==> src/rtl/ram_pkg.sv <==
// Shared constants for the 256x64 ram request path: widths, controller
// state encodings and the {cen, wen} strobe pairs driven to the ram.
package ram_pkg;

  localparam int AW   = 8;
  localparam int DW   = 64;
  localparam int LENW = 4;

  typedef logic [1:0] state_t;

  localparam state_t ST_IDLE  = 2'd0;
  localparam state_t ST_WRITE = 2'd1;
  localparam state_t ST_READ  = 2'd2;
  localparam state_t ST_DRAIN = 2'd3;

  // {cen, wen}
  localparam logic [1:0] CMD_NOP = 2'b00;
  localparam logic [1:0] CMD_RD  = 2'b10;
  localparam logic [1:0] CMD_WR  = 2'b11;

endpackage

==> src/rtl/ram_rsp_fifo.sv <==
// Read-response FIFO: holds {last, data} beats captured from the ram until
// the core accepts them. Head entry is presented directly on dout.
module ram_rsp_fifo #(
  parameter int W     = 65,
  parameter int DEPTH = 4,
  parameter int CW    = $clog2(DEPTH + 1)
) (
  input  logic          clk,
  input  logic          reset_n,
  input  logic          push,
  input  logic [W-1:0]  din,
  input  logic          pop,
  output logic [W-1:0]  dout,
  output logic [CW-1:0] count,
  output logic          full,
  output logic          empty
);

  localparam int PW = (DEPTH > 1) ? $clog2(DEPTH) : 1;
  localparam logic [PW-1:0] LAST_P = PW'(DEPTH - 1);
  localparam logic [PW-1:0] P_ONE  = {{(PW-1){1'b0}}, 1'b1};
  localparam logic [CW-1:0] C_ONE  = {{(CW-1){1'b0}}, 1'b1};
  localparam logic [CW-1:0] FULL_C = CW'(DEPTH);

  logic [W-1:0]  mem_q [DEPTH];
  logic [PW-1:0] wr_ptr_q, wr_ptr_d, rd_ptr_q, rd_ptr_d;
  logic [CW-1:0] count_q, count_d;
  logic          do_push_s, do_pop_s;

  assign full  = (count_q == FULL_C);
  assign empty = (count_q == {CW{1'b0}});
  assign count = count_q;
  assign dout  = mem_q[rd_ptr_q];

  // Pointer and occupancy update; a simultaneous push and pop leaves count unchanged.
  always_comb begin
    do_push_s = push & ~full;
    do_pop_s  = pop & ~empty;
    if (do_push_s) begin
      wr_ptr_d = (wr_ptr_q == LAST_P) ? {PW{1'b0}} : wr_ptr_q + P_ONE;
    end else begin
      wr_ptr_d = wr_ptr_q;
    end
    if (do_pop_s) begin
      rd_ptr_d = (rd_ptr_q == LAST_P) ? {PW{1'b0}} : rd_ptr_q + P_ONE;
    end else begin
      rd_ptr_d = rd_ptr_q;
    end
    case ({do_push_s, do_pop_s})
      2'b10:   count_d = count_q + C_ONE;
      2'b01:   count_d = count_q - C_ONE;
      default: count_d = count_q;
    endcase
  end

  // Storage and pointer registers; reset clears contents so the head reads zero.
  always_ff @(posedge clk or negedge reset_n) begin
    if (!reset_n) begin
      for (int i = 0; i < DEPTH; i++) begin
        mem_q[i] <= {W{1'b0}};
      end
      wr_ptr_q <= {PW{1'b0}};
      rd_ptr_q <= {PW{1'b0}};
      count_q  <= {CW{1'b0}};
    end else begin
      if (do_push_s) begin
        mem_q[wr_ptr_q] <= din;
      end
      wr_ptr_q <= wr_ptr_d;
      rd_ptr_q <= rd_ptr_d;
      count_q  <= count_d;
    end
  end

endmodule

==> src/rtl/ram_burst_ctrl.sv <==
// Burst request controller for the single-port ram: sequences registered
// cen/wen/s_addr/s_din strobes and returns read beats through a credit-guarded FIFO.
module ram_burst_ctrl
  import ram_pkg::*;
#(
  parameter int AW     = ram_pkg::AW,
  parameter int DW     = ram_pkg::DW,
  parameter int LENW   = ram_pkg::LENW,
  parameter int RD_LAT = 1,
  parameter int FDEPTH = 4
) (
  input  logic            clk,
  input  logic            reset_n,
  input  logic            req_valid,
  output logic            req_ready,
  input  logic            req_write,
  input  logic [AW-1:0]   req_addr,
  input  logic [LENW-1:0] req_len,
  input  logic            wd_valid,
  output logic            wd_ready,
  input  logic [DW-1:0]   wd_data,
  output logic            rd_valid,
  input  logic            rd_ready,
  output logic [DW-1:0]   rd_data,
  output logic            rd_last,
  output logic            busy,
  output logic            cen,
  output logic            wen,
  output logic [AW-1:0]   s_addr,
  output logic [DW-1:0]   s_din,
  input  logic [DW-1:0]   s_dout
);

  localparam int CW = $clog2(FDEPTH + 1);
  localparam logic [AW-1:0]   A_ONE    = {{(AW-1){1'b0}}, 1'b1};
  localparam logic [LENW-1:0] L_ONE    = {{(LENW-1){1'b0}}, 1'b1};
  localparam logic [CW:0]     CREDIT_C = (CW + 1)'(FDEPTH);

  state_t            state_q, state_d;
  logic [AW-1:0]     cur_q, cur_d, s_addr_q, s_addr_d;
  logic [LENW-1:0]   len_q, len_d, beat_q, beat_d;
  logic [DW-1:0]     s_din_q, s_din_d;
  logic              cen_q, cen_d, wen_q, wen_d, iss_last_q, iss_last_d;
  logic [RD_LAT-1:0] tag_q, tag_d, tlast_q, tlast_d;
  logic [CW-1:0]     infl_q, infl_d, fifo_count_s;
  logic              fifo_full_s, fifo_empty_s, credit_ok_s, issue_s, cap_s, pop_s;
  logic [DW:0]       fifo_dout_s;

  // Reads already strobed or in the ram pipeline hold a FIFO slot, so a capture can never overflow.
  assign credit_ok_s = ~fifo_full_s &
                       (({1'b0, fifo_count_s} + {1'b0, infl_q}) < CREDIT_C);
  assign cap_s = tag_q[RD_LAT-1];
  assign pop_s = ~fifo_empty_s & rd_ready;

  // Burst sequencing and strobe generation.
  always_comb begin
    state_d    = state_q;
    cur_d      = cur_q;
    len_d      = len_q;
    beat_d     = beat_q;
    s_addr_d   = s_addr_q;
    s_din_d    = s_din_q;
    iss_last_d = 1'b0;
    issue_s    = 1'b0;
    {cen_d, wen_d} = CMD_NOP;
    case (state_q)
      ST_IDLE: begin
        if (req_valid) begin
          cur_d   = req_addr;
          len_d   = req_len;
          beat_d  = {LENW{1'b0}};
          state_d = req_write ? ST_WRITE : ST_READ;
        end else begin
          state_d = ST_IDLE;
        end
      end
      ST_WRITE: begin
        if (wd_valid) begin
          {cen_d, wen_d} = CMD_WR;
          s_addr_d = cur_q;
          s_din_d  = wd_data;
          cur_d    = cur_q + A_ONE;
          if (beat_q == len_q) begin
            state_d = ST_IDLE;
          end else begin
            beat_d = beat_q + L_ONE;
          end
        end else begin
          {cen_d, wen_d} = CMD_NOP;
        end
      end
      ST_READ: begin
        if (credit_ok_s) begin
          {cen_d, wen_d} = CMD_RD;
          issue_s    = 1'b1;
          s_addr_d   = cur_q;
          cur_d      = cur_q + A_ONE;
          iss_last_d = (beat_q == len_q);
          if (beat_q == len_q) begin
            state_d = ST_DRAIN;
          end else begin
            beat_d = beat_q + L_ONE;
          end
        end else begin
          {cen_d, wen_d} = CMD_NOP;
        end
      end
      ST_DRAIN: begin
        if ((infl_q == {CW{1'b0}}) && fifo_empty_s) begin
          state_d = ST_IDLE;
        end else begin
          state_d = ST_DRAIN;
        end
      end
      default: state_d = ST_IDLE;
    endcase
  end

  // Read-latency tag pipeline and in-flight accounting.
  always_comb begin
    tag_d      = tag_q;
    tlast_d    = tlast_q;
    tag_d[0]   = cen_q & ~wen_q;
    tlast_d[0] = iss_last_q;
    for (int i = 1; i < RD_LAT; i++) begin
      tag_d[i]   = tag_q[i-1];
      tlast_d[i] = tlast_q[i-1];
    end
    infl_d = infl_q + {{(CW-1){1'b0}}, issue_s} - {{(CW-1){1'b0}}, cap_s};
  end

  // Controller registers; reset drops the ram strobes without waiting for a clock.
  always_ff @(posedge clk or negedge reset_n) begin
    if (!reset_n) begin
      state_q    <= ST_IDLE;
      cur_q      <= {AW{1'b0}};
      len_q      <= {LENW{1'b0}};
      beat_q     <= {LENW{1'b0}};
      cen_q      <= 1'b0;
      wen_q      <= 1'b0;
      s_addr_q   <= {AW{1'b0}};
      s_din_q    <= {DW{1'b0}};
      iss_last_q <= 1'b0;
      tag_q      <= {RD_LAT{1'b0}};
      tlast_q    <= {RD_LAT{1'b0}};
      infl_q     <= {CW{1'b0}};
    end else begin
      state_q    <= state_d;
      cur_q      <= cur_d;
      len_q      <= len_d;
      beat_q     <= beat_d;
      cen_q      <= cen_d;
      wen_q      <= wen_d;
      s_addr_q   <= s_addr_d;
      s_din_q    <= s_din_d;
      iss_last_q <= iss_last_d;
      tag_q      <= tag_d;
      tlast_q    <= tlast_d;
      infl_q     <= infl_d;
    end
  end

  ram_rsp_fifo #(
    .W     (DW + 1),
    .DEPTH (FDEPTH),
    .CW    (CW)
  ) u_rsp_fifo (
    .clk     (clk),
    .reset_n (reset_n),
    .push    (cap_s),
    .din     ({tlast_q[RD_LAT-1], s_dout}),
    .pop     (pop_s),
    .dout    (fifo_dout_s),
    .count   (fifo_count_s),
    .full    (fifo_full_s),
    .empty   (fifo_empty_s)
  );

  assign req_ready = (state_q == ST_IDLE);
  assign busy      = (state_q != ST_IDLE);
  assign wd_ready  = (state_q == ST_WRITE);
  assign rd_valid  = ~fifo_empty_s;
  assign rd_data   = fifo_dout_s[DW-1:0];
  assign rd_last   = fifo_dout_s[DW];
  assign cen       = cen_q;
  assign wen       = wen_q;
  assign s_addr    = s_addr_q;
  assign s_din     = s_din_q;

endmodule

==> config.mk <==
export PLATFORM = asap7
export DESIGN_NAME = ram_burst_ctrl
export DESIGN_NICKNAME = d
export VERILOG_FILES = /design/src/rtl/ram_pkg.sv /design/src/rtl/ram_rsp_fifo.sv /design/src/rtl/ram_burst_ctrl.sv
export SDC_FILE = /design/constraint.sdc
export NUM_CORES = 1
export LEC_CHECK = 0
export BUFFER_PORTS_ARGS = -buffer_cell BUFx2_ASAP7_75t_R
export CORE_MARGIN = 1.5
export CORE_UTILIZATION = 40
export CORNER = BC
export DETAILED_ROUTE_END_ITERATION = 12
export PLACE_DENSITY = 0.73
export SLEW_MARGIN = 10
export SYNTH_ARGS = -nofsm -noshare
export SYNTH_HDL_FRONTEND = slang
export SYNTH_HIERARCHICAL = 1
export SYNTH_MINIMUM_KEEP_SIZE = 0
export SYNTH_SLANG_ARGS = --single-unit
==> constraint.sdc <==
# times in ps, capacitances in fF
create_clock -name clk -period 790 [get_ports clk]
set_clock_uncertainty 10 [all_clocks]
set_input_delay 118.5 -clock clk [delete_from_list [all_inputs] [get_ports clk]]
set_output_delay 118.5 -clock clk [all_outputs]
set_load 5 [all_outputs]
==> asap7_excerpts/config.mk <==
# From asap7/config.mk (excerpt)
# A value set with ?= is a default, which the design's own settings replace.
export DONT_USE_CELLS          = *x1p*_ASAP7* *xp*_ASAP7*
export DONT_USE_CELLS          += SDF* ICG*
export IO_PLACER_H             ?= M4
export IO_PLACER_V             ?= M5
export PLACE_DENSITY ?= 0.60
export MIN_ROUTING_LAYER       ?= M2
export MIN_CLK_ROUTING_LAYER   ?= M4
export MAX_ROUTING_LAYER       ?= M7
==> asap7_excerpts/tech.lef <==
# From asap7/lef/asap7_tech_1x_201209.lef (excerpt)
LAYER M1
  TYPE ROUTING ;
  DIRECTION VERTICAL ;
  PITCH 0.036 ;
  WIDTH 0.018 ;
END M1
LAYER M2
  TYPE ROUTING ;
  DIRECTION HORIZONTAL ;
  WIDTH 0.018 ;
  PITCH 0.045 0.036 ;
END M2
LAYER M3
  TYPE ROUTING ;
  DIRECTION VERTICAL ;
  PITCH 0.036 ;
  WIDTH 0.018 ;
END M3
LAYER M4
  TYPE ROUTING ;
  DIRECTION HORIZONTAL ;
  PITCH 0.048 ;
  WIDTH 0.024 ;
END M4
LAYER M5
  TYPE ROUTING ;
  DIRECTION VERTICAL ;
  PITCH 0.048 ;
  WIDTH 0.024 ;
END M5
LAYER M6
  TYPE ROUTING ;
  DIRECTION HORIZONTAL ;
  PITCH 0.064 ;
  WIDTH 0.032 ;
END M6
LAYER M7
  TYPE ROUTING ;
  DIRECTION VERTICAL ;
  PITCH 0.064 ;
  WIDTH 0.032 ;
  TYPE ROUTING ;
  DIRECTION VERTICAL ;
END M7
# From asap7/lef/asap7sc7p5t_28_R_1x_220121a.lef (excerpt)
SITE asap7sc7p5t
  CLASS CORE ;
  SIZE 0.054 BY 0.270 ;
END asap7sc7p5t
==> asap7_excerpts/setRC.tcl <==
# From asap7/setRC.tcl (excerpt)
# Resistance in kohm and capacitance in fF, per um of wire. Final timing uses extracted values instead.
set_layer_rc -layer M2 -resistance 4.62311E-02 -capacitance 1.84542E-01
set_layer_rc -layer M3 -resistance 3.63251E-02 -capacitance 1.53955E-01
set_layer_rc -layer M4 -resistance 2.03083E-02 -capacitance 1.89434E-01
set_layer_rc -layer M5 -resistance 1.93005E-02 -capacitance 1.71593E-01
set_layer_rc -layer M6 -resistance 1.18619E-02 -capacitance 1.76146E-01
set_layer_rc -layer M7 -resistance 1.25311E-02 -capacitance 1.47030E-01
set_wire_rc -signal -resistance 3.23151E-02 -capacitance 1.73323E-01
set_wire_rc -clock -resistance 5.13971E-02 -capacitance 1.44549E-01
==> asap7_excerpts/cells.lib <==
/* Parts of the Liberty data used for synthesis and timing (excerpt, values as in the source).
   Cells: for some kinds of gate, the type with the most instances after synthesis of the first run.
   It also covers part of the worst setup path after layout of the first run. Some of that path's
   arcs have their delay table, in full. Where several tables fit an arc's edges, the slowest sets
   its delay; tables that set no delay on this path are left out. The other tables are samples, cut
   to their first index points. All files have the units and conditions of the first. Everything
   else is left out. */
/* asap7/lib/NLDM/asap7sc7p5t_AO_RVT_FF_nldm_211120.lib.gz */
library (asap7sc7p5t_AO_RVT_FF_nldm_211120) {
  delay_model : table_lookup;
  capacitive_load_unit (1,ff);
  leakage_power_unit : "1pW";
  time_unit : "1ps";
  voltage_unit : "1V";
  nom_temperature : 0;
  nom_voltage : 0.77;
  operating_conditions (PVT_0P77V_0C) {
    process : 1;
    temperature : 0;
    voltage : 0.77;
  }
  power_lut_template (power_template_7x7_x1) {
    variable_1 : input_transition_time;
    variable_2 : total_output_net_capacitance;
  }
  cell (AO21x1_ASAP7_75t_R) {
    area : 0.08748;
    leakage_power () {
      value : 82.0151;
    }
    pin (Y) {
      direction : output;
      function : "(A1 * A2) + (B)";
      max_capacitance : 46.08;
      internal_power () {
        related_pin : "B";
        when : "(!A1 * !A2)";
        rise_power (power_template_7x7_x1) {
          index_1 ("5, 10, 20");
          index_2 ("0.72, 1.44, 2.88");
          values ( \
            "0.124563, 0.130423, 0.135505", \
            "0.118582, 0.123404, 0.128664", \
            "0.11508, 0.119451, 0.125006" \
          );
        }
      }
    }
    pin (A1) {
      direction : input;
      capacitance : 0.620008;
    }
    pin (A2) {
      direction : input;
      capacitance : 0.634173;
    }
    pin (B) {
      direction : input;
      capacitance : 0.634463;
    }
  }
}
/* asap7/lib/NLDM/asap7sc7p5t_INVBUF_RVT_FF_nldm_220122.lib.gz */
library (asap7sc7p5t_INVBUF_RVT_FF_nldm_211120) {
  lu_table_template (delay_template_7x7_x1) {
    variable_1 : input_net_transition;
    variable_2 : total_output_net_capacitance;
  }
  cell (BUFx6f_ASAP7_75t_R) {
    area : 0.1458;
    pin (Y) {
      direction : output;
      function : "A";
      max_capacitance : 184.32;
      timing () {
        related_pin : "A";
        timing_sense : positive_unate;
        timing_type : combinational;
        cell_fall (delay_template_7x7_x1) {
          index_1 ("5, 10, 20, 40, 80, 160, 320");
          index_2 ("2.88, 5.76, 11.52, 23.04, 46.08, 92.16, 184.32");
          values ( \
            "11.6621, 13.293, 16.0337, 20.8956, 30.1405, 48.369, 84.7359", \
            "13.3651, 14.9841, 17.745, 22.5971, 31.841, 50.0699, 86.4332", \
            "16.4406, 18.0847, 20.795, 25.6444, 34.9128, 53.1437, 89.5148", \
            "20.8547, 22.59, 25.426, 30.38, 39.6808, 57.9089, 94.2168", \
            "27.0463, 28.9333, 31.9833, 37.1106, 46.4456, 64.7215, 101.006", \
            "35.7222, 37.8226, 41.1084, 46.4533, 55.8543, 74.0139, 110.301", \
            "48.2373, 50.5824, 54.2681, 60.1279, 69.7688, 87.9994, 124.265" \
          );
        }
      }
    }
    pin (A) {
      direction : input;
      capacitance : 1.33316;
    }
  }
  cell (INVx1_ASAP7_75t_R) {
    area : 0.04374;
    leakage_power () {
      value : 32.6162;
    }
    pin (Y) {
      direction : output;
      function : "!A";
      max_capacitance : 46.08;
    }
    pin (A) {
      direction : input;
      capacitance : 0.683716;
    }
  }
}
/* asap7/lib/NLDM/asap7sc7p5t_OA_RVT_FF_nldm_211120.lib.gz */
library (asap7sc7p5t_OA_RVT_FF_nldm_211120) {
  lu_table_template (delay_template_7x7_x1) {
    variable_1 : input_net_transition;
    variable_2 : total_output_net_capacitance;
  }
  cell (OA21x2_ASAP7_75t_R) {
    area : 0.10206;
    pin (Y) {
      direction : output;
      function : "(A1 * B) + (A2 * B)";
      max_capacitance : 92.16;
      timing () {
        related_pin : "B";
        timing_sense : positive_unate;
        timing_type : combinational;
        when : "(A1 * !A2)";
        cell_rise (delay_template_7x7_x1) {
          index_1 ("5, 10, 20, 40, 80, 160, 320");
          index_2 ("1.44, 2.88, 5.76, 11.52, 23.04, 46.08, 92.16");
          values ( \
            "16.2206, 18.7715, 23.1502, 31.1067, 46.4611, 76.8978, 137.659", \
            "17.1387, 19.688, 24.067, 32.0298, 47.3849, 77.8255, 138.587", \
            "18.9316, 21.4773, 25.8598, 33.8223, 49.1643, 79.6105, 140.368", \
            "21.713, 24.3251, 28.7729, 36.8195, 52.1936, 82.6403, 143.418", \
            "25.7161, 28.3808, 32.8934, 40.9589, 56.4464, 86.9932, 147.727", \
            "31.0501, 33.8855, 38.5195, 46.6284, 62.1785, 92.6434, 153.608", \
            "37.5161, 40.666, 45.6937, 54.1401, 69.7116, 100.244, 161.192" \
          );
        }
      }
    }
    pin (A1) {
      direction : input;
      capacitance : 0.618357;
    }
    pin (A2) {
      direction : input;
      capacitance : 0.64849;
    }
    pin (B) {
      direction : input;
      capacitance : 0.636321;
    }
  }
}
/* asap7/lib/NLDM/asap7sc7p5t_SIMPLE_RVT_FF_nldm_211120.lib.gz */
library (asap7sc7p5t_SIMPLE_RVT_FF_nldm_250407) {
  cell (NOR2x1_ASAP7_75t_R) {
    area : 0.08748;
    cell_leakage_power : 45.8729;
    leakage_power () {
      value : 45.8729;
    }
    pin (Y) {
      direction : output;
      function : "(!A * !B)";
      max_capacitance : 46.08;
    }
    pin (A) {
      direction : input;
      capacitance : 1.08944;
    }
    pin (B) {
      direction : input;
      capacitance : 1.10419;
    }
  }
}
/* asap7/lib/NLDM/asap7sc7p5t_SEQ_RVT_FF_nldm_220123.lib */
library (asap7sc7p5t_SEQ_RVT_FF_nldm_220123) {
  lu_table_template (delay_template_7x7) {
    variable_1 : input_net_transition;
    variable_2 : total_output_net_capacitance;
  }
  power_lut_template (passive_power_template_7x1) {
    variable_1 : input_transition_time;
  }
  cell (DFFASRHQNx1_ASAP7_75t_R) {
    area : 0.37908;
    leakage_power () {
      value : 190.671;
    }
    pin (QN) {
      direction : output;
      function : "IQN";
      max_capacitance : 46.08;
      timing () {
        related_pin : "CLK";
        timing_sense : non_unate;
        timing_type : rising_edge;
        cell_fall (delay_template_7x7) {
          index_1 ("5, 10, 20, 40, 80, 160, 320");
          index_2 ("0.72, 1.44, 2.88, 5.76, 11.52, 23.04, 46.08");
          values ( \
            "36.5224, 40.4407, 46.7566, 56.3899, 71.9257, 99.6584, 153.253", \
            "38.0546, 41.9779, 48.2945, 57.9249, 73.4601, 101.169, 154.744", \
            "40.8568, 44.7739, 51.0991, 60.73, 76.2625, 103.966, 157.508", \
            "45.0069, 48.9207, 55.2367, 64.8754, 80.4174, 108.155, 161.747", \
            "50.5199, 54.4289, 60.7485, 70.3828, 85.9414, 113.695, 167.257", \
            "57.7569, 61.6462, 67.9493, 77.5765, 93.1119, 120.851, 174.49", \
            "66.8251, 70.6945, 76.9778, 86.5942, 102.135, 129.85, 183.41" \
          );
        }
      }
    }
    pin (CLK) {
      direction : input;
      capacitance : 0.503152;
      internal_power () {
        when : "(!D * !RESETN * !SETN * !QN)";
        rise_power (passive_power_template_7x1) {
          index_1 ("5, 10");
          values ( \
            "0.3345, 0.32966" \
          );
        }
      }
    }
    pin (D) {
      direction : input;
      capacitance : 0.623429;
    }
    pin (RESETN) {
      direction : input;
      capacitance : 0.802909;
    }
    pin (SETN) {
      direction : input;
      capacitance : 1.16446;
    }
    ff (IQN,IQNN) {
      clear : "!SETN";
      clocked_on : "CLK";
      next_state : "!D";
      preset : "!RESETN";
    }
  }
}
# --- Cells and area after synthesis of the first run, for the excerpt's cell types ---
synth_cells_by_type:
  columns: ["lib_cell", "n", "area_um2"]
  rows:
  - ["DFFASRHQNx1", 365, 138.364]
  - ["AO21x1", 359, 31.405]
  - ["INVx1", 230, 10.060]
  - ["NOR2x1", 206, 18.021]
  - ["OA21x2", 73, 7.450]
  - ["BUFx6f", 14, 2.041]
  - ["types not in the excerpt (30)", 608, 60.624]
  - ["total", 1855, 267.966]

# --- Worst setup path after layout of the first run, arc by arc ---
# Loads are pin plus wire capacitance. Wire resistance can move a delay away from a plain table lookup.
layout_path_start:
  path_type: "reg-to-output"
  launch_clock_arrival_ps: 70.3
layout_arcs:
  columns: ["lib_cell", "arc", "edges", "wire_delay_in_ps", "input_transition_ps", "fanout", "load_cap_fF", "cell_delay_ps", "t_out_ps"]
  rows:
  - ["DFFASRHQNx1", "CLK to QN", "rise to fall", 0.0, 15.3, 18, 18.45, 89.9, 160.3]
  - ["BUFx6f", "A to Y", "fall to fall", 4.3, 107.2, 86, 80.26, 37.9, 202.5]
  - ["NAND2x1", "A to Y", "fall to rise", 69.2, 222.2, 1, 0.88, 39.2, 310.9]
  - ["OA21x2", "B to Y", "rise to rise", 0.1, 39.0, 1, 0.80, 20.4, 331.4]
  - ["AO21x1", "A2 to Y", "rise to rise", 0.1, 11.8, 1, 0.88, 14.6, 346.1]
  - ["BUFx2", "A to Y", "rise to rise", 0.1, 11.9, 1, 5.17, 20.2, 366.4]
layout_path_end:
  arrival_time_ps: 367.0
  t_required_ps: 661.5
  setup_slack_ps: 294.5

==> reports/qor.csv, run 1 <==
stage;metric;value;unit
worst_setup_path;Crit. End Element;output pin;
timing;Worst Tran Pin Value;297;ps
pwr;VDD IR max;0.00443;V
synthesis;Avg Inst Size Synth;0.144;sq um
global_route;All-Layer GR Usage;0.0818;
worst_setup_path;worst r2r src;u_rsp_fifo/count[0]$_DFFE_PN0P_;
synthesis;area leader, netlist;DFFASRHQNx1;
routing;DR WL/cell;2.17;um
worst_setup_path;WP data required;662;ps
timing;RSZ-0062 raised after global routing;false;
routing;Detail Route M4 WL;718;um
synthesis;Synth Cell Area;268;sq um
clocking;CTS buffer count;21;
clocking;Clock transition at path regs;15;ps
cells_and_area;Ant. Diodes;0;
pwr;Clock Power Share;0.132;
min_path;HP Class;flop to flop;
cells_and_area;Syn-to-layout area delta;14.7;%
place;Placer Congestion;0.554;
run;max-cap check violation count;0;
place;port bufs;288;
floorplanning;Die Ht;28.9;um
cells_and_area;Final nets;2557;
worst_setup_path;crit-path max FO;86;
pwr;switching share of power;0.404;
cells_and_area;Filler Cell Count;3302;
synthesis;Yosys cell types;36;
synthesis;synth warn;33;
timing;f_max;2020;MHz
pwr;internal power component;0.00237;W
timing;worst slew margin relative to its limit;0.0718;
worst_setup_path;Setup CP Type;flop to output pin;
global_route;M3 GRT Util;0.169;
routing;residual DRC count;0;
clocking;clk buf depth;3;
clocking;htree depth;1;
clocking;CTS Hold Bufs;0;
synthesis;Seq cells post-synth;365;
pwr;Gate power share;0.531;
global_route;number of global-route vias before repair;17296;
global_route;GRT Max-Usage Layer;M2;
synthesis;leading post-synthesis cells by cell area;DFFASRHQNx1, AO21x1, NOR2x1;
floorplanning;IO Pins;289;
clocking;Post-CTS Setup Bufs;0;
place;HPWL Detailed;3810;um
synthesis;cells after synthesis;1855;
routing;Detail Route Antenna Nets;0;
clocking;Worst-Skew Late Latency;70;ps
cells_and_area;most frequent cells in the layout;DFFASRHQNx1, TIEHIx1, AO21x1;
pwr;pwr dens;12900;nW/um^2
floorplanning;Core Region;663;sq um
worst_setup_path;crit path launch type;flop;
timing;final setup TNS;0;ps
synthesis;ys async rst share;1.00;
routing;Vias/cell;6.86;
routing;Vias;18243;
floorplanning;die width;28.9;um
worst_setup_path;WP data arrival;367;ps
routing;Pre-antenna DRT Iters;4;
timing;period utilization;0.627;
cells_and_area;fraction of layout cells with a size suffix above 1;0.259;
clocking;Clock Tree Root;BUFx8;
timing;Final Max Tran Viols;0;
global_route;M2 GRT Util;0.181;
status;status;finished clean;
timing;Final Hold Fails;0;
clocking;CTS tree;built;
worst_setup_path;Worst R2R End;u_rsp_fifo/mem_q[161]$_DFFE_PN0P_;
pwr;sw power;0.00161;W
clocking;post-CTS sizing;0;
worst_setup_path;worst reg2reg path depth;4;
floorplanning;Initial Utilization;0.404;
global_route;global-route wire length before repair;9090;um
timing;min Tclk post-route;495;ps
synthesis;main flop type after synthesis;DFFASRHQNx1;
global_route;Remaining Overflow, GRT;0;
routing;DRT iter0 DRCs;524;
synthesis;post-synthesis sequential area ratio;0.516;
global_route;largest net degree at the start of global routing;120;
routing;M3 wire length;2840;um
min_path;Hold Path Cell Cnt;1;
pwr;Flop pwr share;0.338;
synthesis;Yosys top cell area share;0.516;
timing;final setup fails;0;
worst_setup_path;FF-to-FF setup slack;386;ps
global_route;M4 usage;0.0370;
floorplanning;Row Count;95;
clocking;CTS sink cnt;365;
routing;M2 wire length;2050;um
floorplanning;Die Area;834;sq um
routing;final wirelength;5780;um
min_path;Hold Path End;tlast_q$_DFF_PN0_;
pwr;Total Power;0.00397;W
pwr;Leak;140;nW
min_path;Hold Path Origin;iss_last_q$_DFF_PN0_;
cell type report:
class                   instances  area, sq um  share of cell area
clock buffers                  28         7.54              0.0245
clock inverters                 8        0.714             0.00232
well taps                     238         6.94              0.0226
inverters                     231         10.1              0.0330
multi-input cells            1122          105               0.341
flip-flops and latches        365          138               0.450
tie cells                     365         16.0              0.0519
repair buffers                304         22.8              0.0743
worst max path at each step:
stage / startpoint / to / slack (ps)
floorplan: u_rsp_fifo/rd_ptr_q[0]$_DFFE_PN0P_ / rd_data[50] / 503
global placement: u_rsp_fifo/count[0]$_DFFE_PN0P_ / u_rsp_fifo/mem_q[166]$_DFFE_PN0P_ / 405
detailed placement: u_rsp_fifo/count[0]$_DFFE_PN0P_ / u_rsp_fifo/mem_q[191]$_DFFE_PN0P_ / 401
CTS: u_rsp_fifo/rd_ptr_q[0]$_DFFE_PN0P_ / rd_data[36] / 332
global route: u_rsp_fifo/rd_ptr_q[0]$_DFFE_PN0P_ / rd_data[36] / 299
finish: u_rsp_fifo/rd_ptr_q[0]$_DFFE_PN0P_ / rd_data[36] / 295
flip-flops by register name, summed over array words and instances, names as in the netlist:
signal,count
iss_last_q,1
u_rsp_fifo/mem_q,260
cen,1
s_din,64
u_rsp_fifo/wr_ptr_q,2
wen,1
state_q,2
beat_q,4
u_rsp_fifo/rd_ptr_q,2
s_addr,8
infl_q,3
cap_s,1
len_q,4
cur_q,8
tlast_q,1
u_rsp_fifo/count,3
per-stage QoR:
stage	worst slack (ps)	cell area [sq um]	utilization	instances	hold slack, ps
4_1_cts	332	307	0.463	2661	21.4
2_1_floorplan	503	284	-	2218	20.8
5_1_grt	299	307	0.463	2661	21.8
3_5_place_dp	401	299	0.451	2625	21.7
6_report	295	307	0.463	2661	21.0
3_3_place_gp	405	299	0.451	2625	21.5
layer usage:
metal | up-vias | part of all wire
M5 | 2 | 0.029
M1 | 6720 | -
M4 | 181 | 0.12
M3 | 1160 | 0.49
M2 | 10180 | 0.35
M7 | - | 0
M6 | 0 | 0
critical path, cell delays in order, from the launching register on:
cell         delay [ps]
DFFASRHQNx1          90
BUFx6f               38
NAND2x1              39
OA21x2               20
AO21x1               15
BUFx2                20
power by group through the flow:
stage	Clock [W]	Combinational, W	Sequential, W
after floorplan	0	0.00179	0.00132
after global placement	0	0.00208	0.00135
after detailed placement	0	0.00210	0.00136
after CTS	0.000530	0.00211	0.00134
after global routing	0.000549	0.00220	0.00136
final	0.000524	0.00211	0.00134
cell families (layout without fill, tap and decap cells):
logic type,after synthesis,count (layout),share of synthesized area
AOI/OAI and AO/OA,579,579,0.208
and+or+nand+nor,527,527,0.173
buffers and inverters,366,571,0.0918
DFF,365,365,0.516
xor gates and xnor gates,15,15,0.00898
other,2,365,0.000326
adders and majority gates,1,1,0.000762
synth_stat cells, drive strengths merged (9+ instances only):
library cell,n
DFFASRHQN,365
AND2,73
AOI21,10
OA21,73
INV,231
AO21,400
XNOR2,9
BUF,135
NAND2,145
NOR2,206
AND3,82
OAI21,12
OA211,71
OR3,10
No activity file was read; power rests on OpenSTA's default activity.
==> inputs of run 2 (changes only) <==
--- a/config.mk
+++ b/config.mk
@@ -5,12 +5,13 @@
 export SDC_FILE = /design/constraint.sdc
 export NUM_CORES = 1
 export LEC_CHECK = 0
+export ABC_AREA = 1
 export BUFFER_PORTS_ARGS = -buffer_cell BUFx2_ASAP7_75t_R
 export CORE_MARGIN = 1.5
 export CORE_UTILIZATION = 40
 export CORNER = BC
 export DETAILED_ROUTE_END_ITERATION = 12
-export PLACE_DENSITY = 0.73
+export PLACE_DENSITY = 0.75
 export SLEW_MARGIN = 10
 export SYNTH_ARGS = -nofsm -noshare
 export SYNTH_HDL_FRONTEND = slang
==> constraint.sdc (replaced) <==
# times in ps, capacitances in fF
create_clock -name clk -period 408 [get_ports clk]
set_clock_uncertainty 10 [all_clocks]
set_input_delay 61.2 -clock clk [delete_from_list [all_inputs] [get_ports clk]]
set_output_delay 61.2 -clock clk [all_outputs]
set_load 5 [all_outputs]
==> run 2 against run 1 <==
  * Register-to-register slack got worse by 300 ps
  * Hold slack got worse by 18 ps
  * Flip-flop and latch count did not move
  * Sequential share of layout area fell by 1.6 points
  * Synthesized cell count fell by 5.8%
  * Cell count rose by 3.5%
  * Critical endpoint is now rd_data[40]
==> reports/qor.csv, run 2 <==
stage;metric;value;unit;change
status;status;finished clean;;unchanged
cells_and_area;Syn-to-layout area delta;22.8;%;was 14.7%
timing;setup ws final;41.9;ps;was 295 ps
cells_and_area;max reg flops;260;;unchanged
clocking;CTS buffer count;21;;unchanged
synthesis;Yosys cell types;28;;was 36
timing;Worst Tran Pin Value;215;ps;was 297 ps
routing;M3 wire length;2840;um;about the same
routing;DRT iter0 DRCs;437;;was 524
routing;M2 wire length;2100;um;was 2050 um
routing;final wirelength;5980;um;was 5780 um
worst_setup_path;crit path launch type;flop;;unchanged
synthesis;ys async rst share;1.00;;unchanged
timing;Fin Hold WS;3.00;ps;was 21.0 ps
routing;Vias;18974;;was 18243
global_route;largest net degree at the start of global routing;133;;was 120
min_path;Hold Path Cell Cnt;3;;was 1
clocking;post-CTS sizing;0;;unchanged
synthesis;leading post-synthesis cells by cell area;DFFASRHQNx1, AO21x1, NOR2x1;;unchanged
worst_setup_path;Setup CP Type;flop to output pin;;unchanged
cells_and_area;Ant. Diodes;0;;unchanged
pwr;Leak;145;nW;was 140 nW
synthesis;top cells by count, synth;AO21x1, DFFASRHQNx1, NOR2x1, NAND2x1, OA21x2;;was DFFASRHQNx1, AO21x1, INVx1, NOR2x1, NAND2x1
min_path;HP Class;primary input to flop;;was flop to flop
worst_setup_path;worst r2r src;u_rsp_fifo/count[1]$_DFFE_PN0P_;;was u_rsp_fifo/count[0]$_DFFE_PN0P_
global_route;number of global-route vias before repair;17303;;was 17296
timing;period utilization;0.897;;
global_route;Remaining Overflow, GRT;0;;unchanged
synthesis;area leader, netlist;DFFASRHQNx1;;unchanged
pwr;VDD IR max;0.00657;V;was 0.00443 V
floorplanning;Die Ht;28.5;um;was 28.9 um
clocking;CTS tree;built;;unchanged
timing;final setup fails;0;;unchanged
cells_and_area;Register Area;138;sq um;unchanged
clocking;htree depth;1;;unchanged
synthesis;most frequent cell after synthesis;AO21x1;;was DFFASRHQNx1
global_route;All-Layer GR Usage;0.0858;;was 0.0818
floorplanning;Initial Utilization;0.407;;was 0.404
cells_and_area;fraction of layout cells with a size suffix above 1;0.282;;was 0.259
routing;Detail Route Antenna Nets;0;;unchanged
routing;DR WL/cell;2.17;um;about the same
floorplanning;die width;28.5;um;was 28.9 um
routing;residual DRC count;0;;unchanged
place;port bufs;288;;unchanged
cells_and_area;Filler Cell Count;2879;;was 3302
routing;Pre-antenna DRT Iters;4;;unchanged
clocking;Clock Tree Root;BUFx8;;unchanged
place;HPWL Detailed;3920;um;was 3810 um
cells_and_area;most frequent cells in the layout;AO21x1, BUFx2, DFFASRHQNx1, TIEHIx1, NOR2x1;;was DFFASRHQNx1, TIEHIx1, AO21x1
clocking;Clock transition at path regs;17;ps;was 15 ps
place;Placer Congestion;0.577;;was 0.554
worst_setup_path;FF-to-FF setup slack;87;ps;was 386 ps
timing;min Tclk post-route;366;ps;
clocking;CTS sink cnt;365;;unchanged
timing;worst slew margin relative to its limit;0.328;;was 0.0718
clocking;Worst-Skew Late Latency;70;ps;about the same
timing;final setup TNS;0;ps;unchanged
synthesis;cells after synthesis;1747;;was 1855
place;Worst Setup Slack post-DPL;101;ps;was 401 ps
cells_and_area;most flop-heavy register;u_rsp_fifo/mem_q;;unchanged
floorplanning;Row Count;93;;was 95
worst_setup_path;WP data required;337;ps;was 662 ps
cells_and_area;footprint of the multi-input gates;106;sq um;was 105 sq um
timing;RSZ-0062 raised after global routing;false;;unchanged
synthesis;post-synthesis sequential area ratio;0.533;;was 0.516
worst_setup_path;WP data arrival;295;ps;was 367 ps
worst_setup_path;Worst R2R End;u_rsp_fifo/mem_q[236]$_DFFE_PN0P_;;was u_rsp_fifo/mem_q[161]$_DFFE_PN0P_
min_path;Hold Path End;s_din[39]$_DFFE_PN0P_;;was tlast_q$_DFF_PN0_
timing;f_max;2730;MHz;
routing;Vias/cell;6.89;;was 6.86
min_path;Hold Path Origin;wd_data[39];;was iss_last_q$_DFF_PN0_
synthesis;Avg Inst Size Synth;0.149;sq um;was 0.144 sq um
floorplanning;Core Region;639;sq um;was 663 sq um
synthesis;synth warn;33;;unchanged
worst_setup_path;Crit. End Element;output pin;;unchanged
timing;Final Hold Fails;0;;unchanged
floorplanning;IO Pins;289;;unchanged
timing;Final Max Tran Viols;0;;unchanged
cells_and_area;Final nets;2654;;was 2557
clocking;clk buf depth;3;;unchanged
global_route;global-route wire length before repair;9220;um;was 9090 um
synthesis;Synth Cell Area;260;sq um;was 268 sq um
synthesis;Seq cells post-synth;365;;unchanged
synthesis;main flop type after synthesis;DFFASRHQNx1;;unchanged
cells_and_area;commonest non-fill, non-tap cell in the layout;AO21x1;;
pwr;pwr dens;25600;nW/um^2;was 12900 nW/um^2
floorplanning;Die Area;811;sq um;was 834 sq um
routing;Detail Route M4 WL;857;um;was 718 um
worst_setup_path;worst reg2reg path depth;6;;was 4
worst_setup_path;crit-path max FO;65;;was 86
synthesis;Yosys top cell area share;0.533;;was 0.516
run;max-cap check violation count;0;;unchanged
[run 2: metrics by stage]
step                      power, W  instance area, sq um   util  std cells
after floorplan            0.00631                   276      -       2110
after global placement     0.00705                   298  0.467       2551
after detailed placement   0.00711                   298  0.467       2552
after CTS                  0.00815                   318  0.497       2736
after global routing       0.00842                   319  0.499       2754
final                      0.00816                   319  0.499       2754
[run 2: worst max-delay path by stage]
stage               cells past startpoint                           endpoint                               start  slack [ps]
floorplan                               9                infl_q[2]$_DFF_PN0_     u_rsp_fifo/count[2]$_DFFE_PN0P_         161
global route                            6                        rd_data[47]  u_rsp_fifo/rd_ptr_q[1]$_DFFE_PN0P_          35
detailed placement                      6  u_rsp_fifo/mem_q[243]$_DFFE_PN0P_     u_rsp_fifo/count[1]$_DFFE_PN0P_         101
global placement                        6  u_rsp_fifo/mem_q[246]$_DFFE_PN0P_     u_rsp_fifo/count[1]$_DFFE_PN0P_         105
CTS                                     6                        rd_data[62]  u_rsp_fifo/rd_ptr_q[1]$_DFFE_PN0P_          50
finish                                  5                        rd_data[40]  u_rsp_fifo/rd_ptr_q[1]$_DFFE_PN0P_          42
[run 2: area by class of cell]
class,instances,share of cell area
sequential,365,0.434
tie,365,0.0501
timing repair buffer,494,0.119
inverter,113,0.0160
tap,233,0.0213
clock inverter,12,0.00507
multi-input combinational,1147,0.333
clock buffer,25,0.0220
[run 2: metal layers]
metal  global-route usage  share of wire
M5                 0.0164          0.030
M3                  0.169           0.48
M2                  0.200           0.35
M4                 0.0366           0.14
M6                      0        0.00017
M7                      0              0
[run 2: power by group]
group	internal, W	total, W	switching [W]	leakage, nW
clock	0.000508	0.00101	0.000506	7.97
sequential	0.00228	0.00282	0.000533	42.2
combinational	0.00201	0.00433	0.00231	94.4
total	0.00480	0.00816	0.00335	145
[run 2: critical path, cell delays in order (launching register included)]
cell and delay (ps):
DFFASRHQNx1 46, BUFx3 37, AO21x1 37, AO21x1 19, NAND2x1 10, BUFx2 20
[run 2: what timing repair did]
item                                   CTS  global route
setup buffers                            0             0
endpoints found under the hold margin  375            18
hold buffers                           147            18
[run 2: logic make-up (layout without fill, tap and decap cells)]
family / after synthesis / in the layout / share of synthesized area
xor gates and xnor gates: 19 / 19 / 0.0117
and+or+nand+nor: 490 / 490 / 0.170
other: 2 / 365 / 0.000337
AOI/OAI and AO/OA: 637 / 637 / 0.225
DFF: 365 / 365 / 0.533
adders and majority gates: 1 / 1 / 0.000786
buffers and inverters: 233 / 644 / 0.0588
==> inputs of run 3 (changes only) <==
--- a/config.mk
+++ b/config.mk
@@ -12,7 +12,9 @@
 export CORNER = BC
 export DETAILED_ROUTE_END_ITERATION = 12
 export PLACE_DENSITY = 0.75
-export SLEW_MARGIN = 10
+export RECOVER_POWER = 100
+export REMOVE_ABC_BUFFERS = 1
+export SLEW_MARGIN = 5
 export SYNTH_ARGS = -nofsm -noshare
 export SYNTH_HDL_FRONTEND = slang
 export SYNTH_HIERARCHICAL = 1
==> run 3 against run 2 <==
  * Critical path type unchanged
  * Sequential share of layout area increased by 0.66 points
  * The run now ends with capacitance limit, slew limit unresolved
  * Maximum frequency decreased by 5.9%
  * Clock power increased by 4%
  * First-iteration DRC count increased by 6.2%
  * Via count decreased by 2.8%
  * Register-to-register slack got worse by 58 ps
  * Core utilization decreased by 0.75 points
  * Cell count decreased by 1.3%
==> reports/qor.csv, run 3 (synthesis results as in run 2) <==
stage;metric;value;unit;change
timing;Final Hold Fails;0;;unchanged
floorplanning;Initial Utilization;0.407;;unchanged
clocking;Worst-Skew Late Latency;69;ps;was 70 ps
routing;DR WL/cell;2.16;um;was 2.17 um
routing;final wirelength;5880;um;was 5980 um
worst_setup_path;FF-to-FF setup slack;29;ps;was 87 ps
floorplanning;IO Pins;289;;unchanged
routing;Vias/cell;6.79;;was 6.89
clocking;CTS buffer count;20;;was 21
cells_and_area;commonest non-fill, non-tap cell in the layout;AO21x1;;unchanged
worst_setup_path;CP bufs+invs;3;;was 2
floorplanning;die width;28.5;um;unchanged
routing;Vias;18452;;was 18974
cells_and_area;Filler Cell Count;2994;;was 2879
routing;residual DRC count;0;;unchanged
global_route;number of global-route vias before repair;17145;;was 17303
global_route;All-Layer GR Usage;0.0846;;was 0.0858
floorplanning;Row Count;93;;unchanged
timing;worst slew margin relative to its limit;-0.0398;;was 0.328
worst_setup_path;Top delay family on crit path;buffers and inverters;;unchanged
status;status;finished, violations left;;was finished clean
place;Placer Congestion;0.573;;was 0.577
cells_and_area;Ant. Diodes;0;;unchanged
min_path;Hold Path Cell Cnt;3;;unchanged
cells_and_area;fraction of layout cells with a size suffix above 1;0.268;;was 0.282
global_route;global-route wire length before repair;9120;um;was 9220 um
timing;f_max;2570;MHz;was 2730 MHz
worst_setup_path;Setup CP Type;flop to output pin;;unchanged
timing;min Tclk post-route;389;ps;was 366 ps
worst_setup_path;WP data required;337;ps;about the same
clocking;clk buf depth;3;;unchanged
worst_setup_path;Crit. End Element;output pin;;unchanged
global_route;largest net degree at the start of global routing;133;;unchanged
cells_and_area;most flop-heavy register;u_rsp_fifo/mem_q;;unchanged
floorplanning;Core Region;639;sq um;unchanged
routing;DRT iter0 DRCs;464;;was 437
pwr;pwr dens;25900;nW/um^2;was 25600 nW/um^2
pwr;VDD IR max;0.00735;V;was 0.00657 V
pwr;Leak;139;nW;was 145 nW
timing;Fin Hold WS;2.79;ps;was 3.00 ps
pwr;Total Power;0.00813;W;was 0.00816 W
timing;RSZ-0062 raised after global routing;false;;unchanged
status;failing checks;capacitance limit, slew limit;;
worst_setup_path;crit-path max FO;50;;was 65
worst_setup_path;Crit-path slowest cell;BUFx2;;was DFFASRHQNx1
clocking;post-CTS sizing;0;;unchanged
min_path;HP Class;primary input to flop;;unchanged
routing;Detail Route Antenna Nets;0;;unchanged
worst_setup_path;WP data arrival;318;ps;was 295 ps
routing;Pre-antenna DRT Iters;4;;unchanged
place;Worst Setup Slack post-DPL;108;ps;was 101 ps
timing;Worst Tran Pin Value;333;ps;was 215 ps
timing;setup ws final;19.0;ps;was 41.9 ps
floorplanning;Die Ht;28.5;um;unchanged
cells_and_area;Syn-to-layout area delta;21.0;%;was 22.8%
clocking;CTS tree;built;;unchanged
worst_setup_path;worst reg2reg path depth;4;;was 6
place;port bufs;288;;unchanged
floorplanning;Die Area;811;sq um;unchanged
cells_and_area;Register Area;138;sq um;unchanged
global_route;Remaining Overflow, GRT;0;;unchanged
cells_and_area;footprint of the multi-input gates;106;sq um;about the same
run;max-cap check violation count;1;;was 0
worst_setup_path;Worst path max stage delay;58;ps;was 46 ps
worst_setup_path;crit path launch type;flop;;unchanged
clocking;Clock Tree Root;BUFx8;;unchanged
clocking;CTS sink cnt;365;;unchanged
place;HPWL Detailed;3850;um;was 3920 um
cells_and_area;most frequent cells in the layout;AO21x1, BUFx2, DFFASRHQNx1, TIEHIx1, NOR2x1;;unchanged
cells_and_area;max reg flops;260;;unchanged
worst_setup_path;cell depth of the worst setup path;6;;was 5
timing;period utilization;0.953;;was 0.897
cells_and_area;Final nets;2619;;was 2654
timing;Final Max Tran Viols;74;;was 0
clocking;Clock transition at path regs;17;ps;about the same
timing;final setup fails;0;;unchanged
worst_setup_path;crit path cell chain;INVx3, BUFx2, AO21x1, AO21x1, NAND2x1, BUFx2;;was BUFx3, AO21x1, AO21x1, NAND2x1, BUFx2
clocking;htree depth;1;;unchanged
[run 3: changes by cell type in the layout (fill, tap and decap cells not counted), sizes merged]
| cell | change |
|---|---|
| CKINVDC | -2 |
| INV | -4 |
| BUF | -29 |
[run 3: area by class of cell]
class                      count  area share
sequential                   365       0.440
timing repair buffer         460       0.107
inverter                     113      0.0161
clock buffer                  30      0.0257
tap                          233      0.0216
clock inverter                 6     0.00162
multi-input combinational   1147       0.336
tie                          365      0.0508
[run 3: path summary, 6_finish.rpt]
| check | from | endpoint |
|---|---|---|
| worst max-delay path | u_rsp_fifo/rd_ptr_q[0]$_DFFE_PN0P_ | rd_data[22] |
| worst min-delay path | wd_data[11] | s_din[11]$_DFFE_PN0P_ |
| worst max register to register | state_q[1]$_DFFE_PN0P_ | s_din[36]$_DFFE_PN0P_ |
| worst min register to register | iss_last_q$_DFF_PN0_ | tlast_q$_DFF_PN0_ |
| max in group asynchronous | reset_n | s_din[59]$_DFFE_PN0P_ |
| min in group asynchronous | reset_n | u_rsp_fifo/mem_q[233]$_DFFE_PN0P_ |
[run 3: power by group]
group | switching (W) | internal, W
Sequential | 0.000516 | 0.00229
Clock | 0.000485 | 0.000564
Combinational | 0.00230 | 0.00198
Total | 0.00330 | 0.00483
[run 3: worst reg2reg max path, delay by kind of cell, from the launching register on]
kind | cells | stage delay (ps)
DFF | 1 | 72
and+or+nand+nor | 2 | 170
buffers and inverters | 1 | 105
AOI/OAI and AO/OA | 1 | 19
[run 3: timing repair]
item / in CTS / in global routing
endpoints found under the hold margin: 331 / 15
setup buffers: 0 / 0
hold buffers: 133 / 9
[run 3: through the flow]
| stage | utilization | TNS (ps) | cell area (sq um) | std cells |
|---|---|---|---|---|
| final | 0.492 | 0 | 314 | 2719 |
| after global routing | 0.492 | 0 | 314 | 2719 |
| after CTS | 0.494 | 0 | 315 | 2710 |
| after detailed placement | 0.465 | 0 | 297 | 2541 |
| after global placement | 0.465 | 0 | 297 | 2540 |
| after floorplan | - | -54385 | 265 | 1990 |
[run 3: routing by layer]
| metal | track usage | vias to the layer above | routed length, um |
|---|---|---|---|
| M7 | 0 | - | 0 |
| M6 | 0 | 0 | 0 |
| M5 | 0.0136 | 0 | 168 |
| M4 | 0.0359 | 164 | 819 |
| M3 | 0.166 | 1381 | 2730 |
| M2 | 0.201 | 10148 | 2160 |
| M1 | - | 6759 | - |
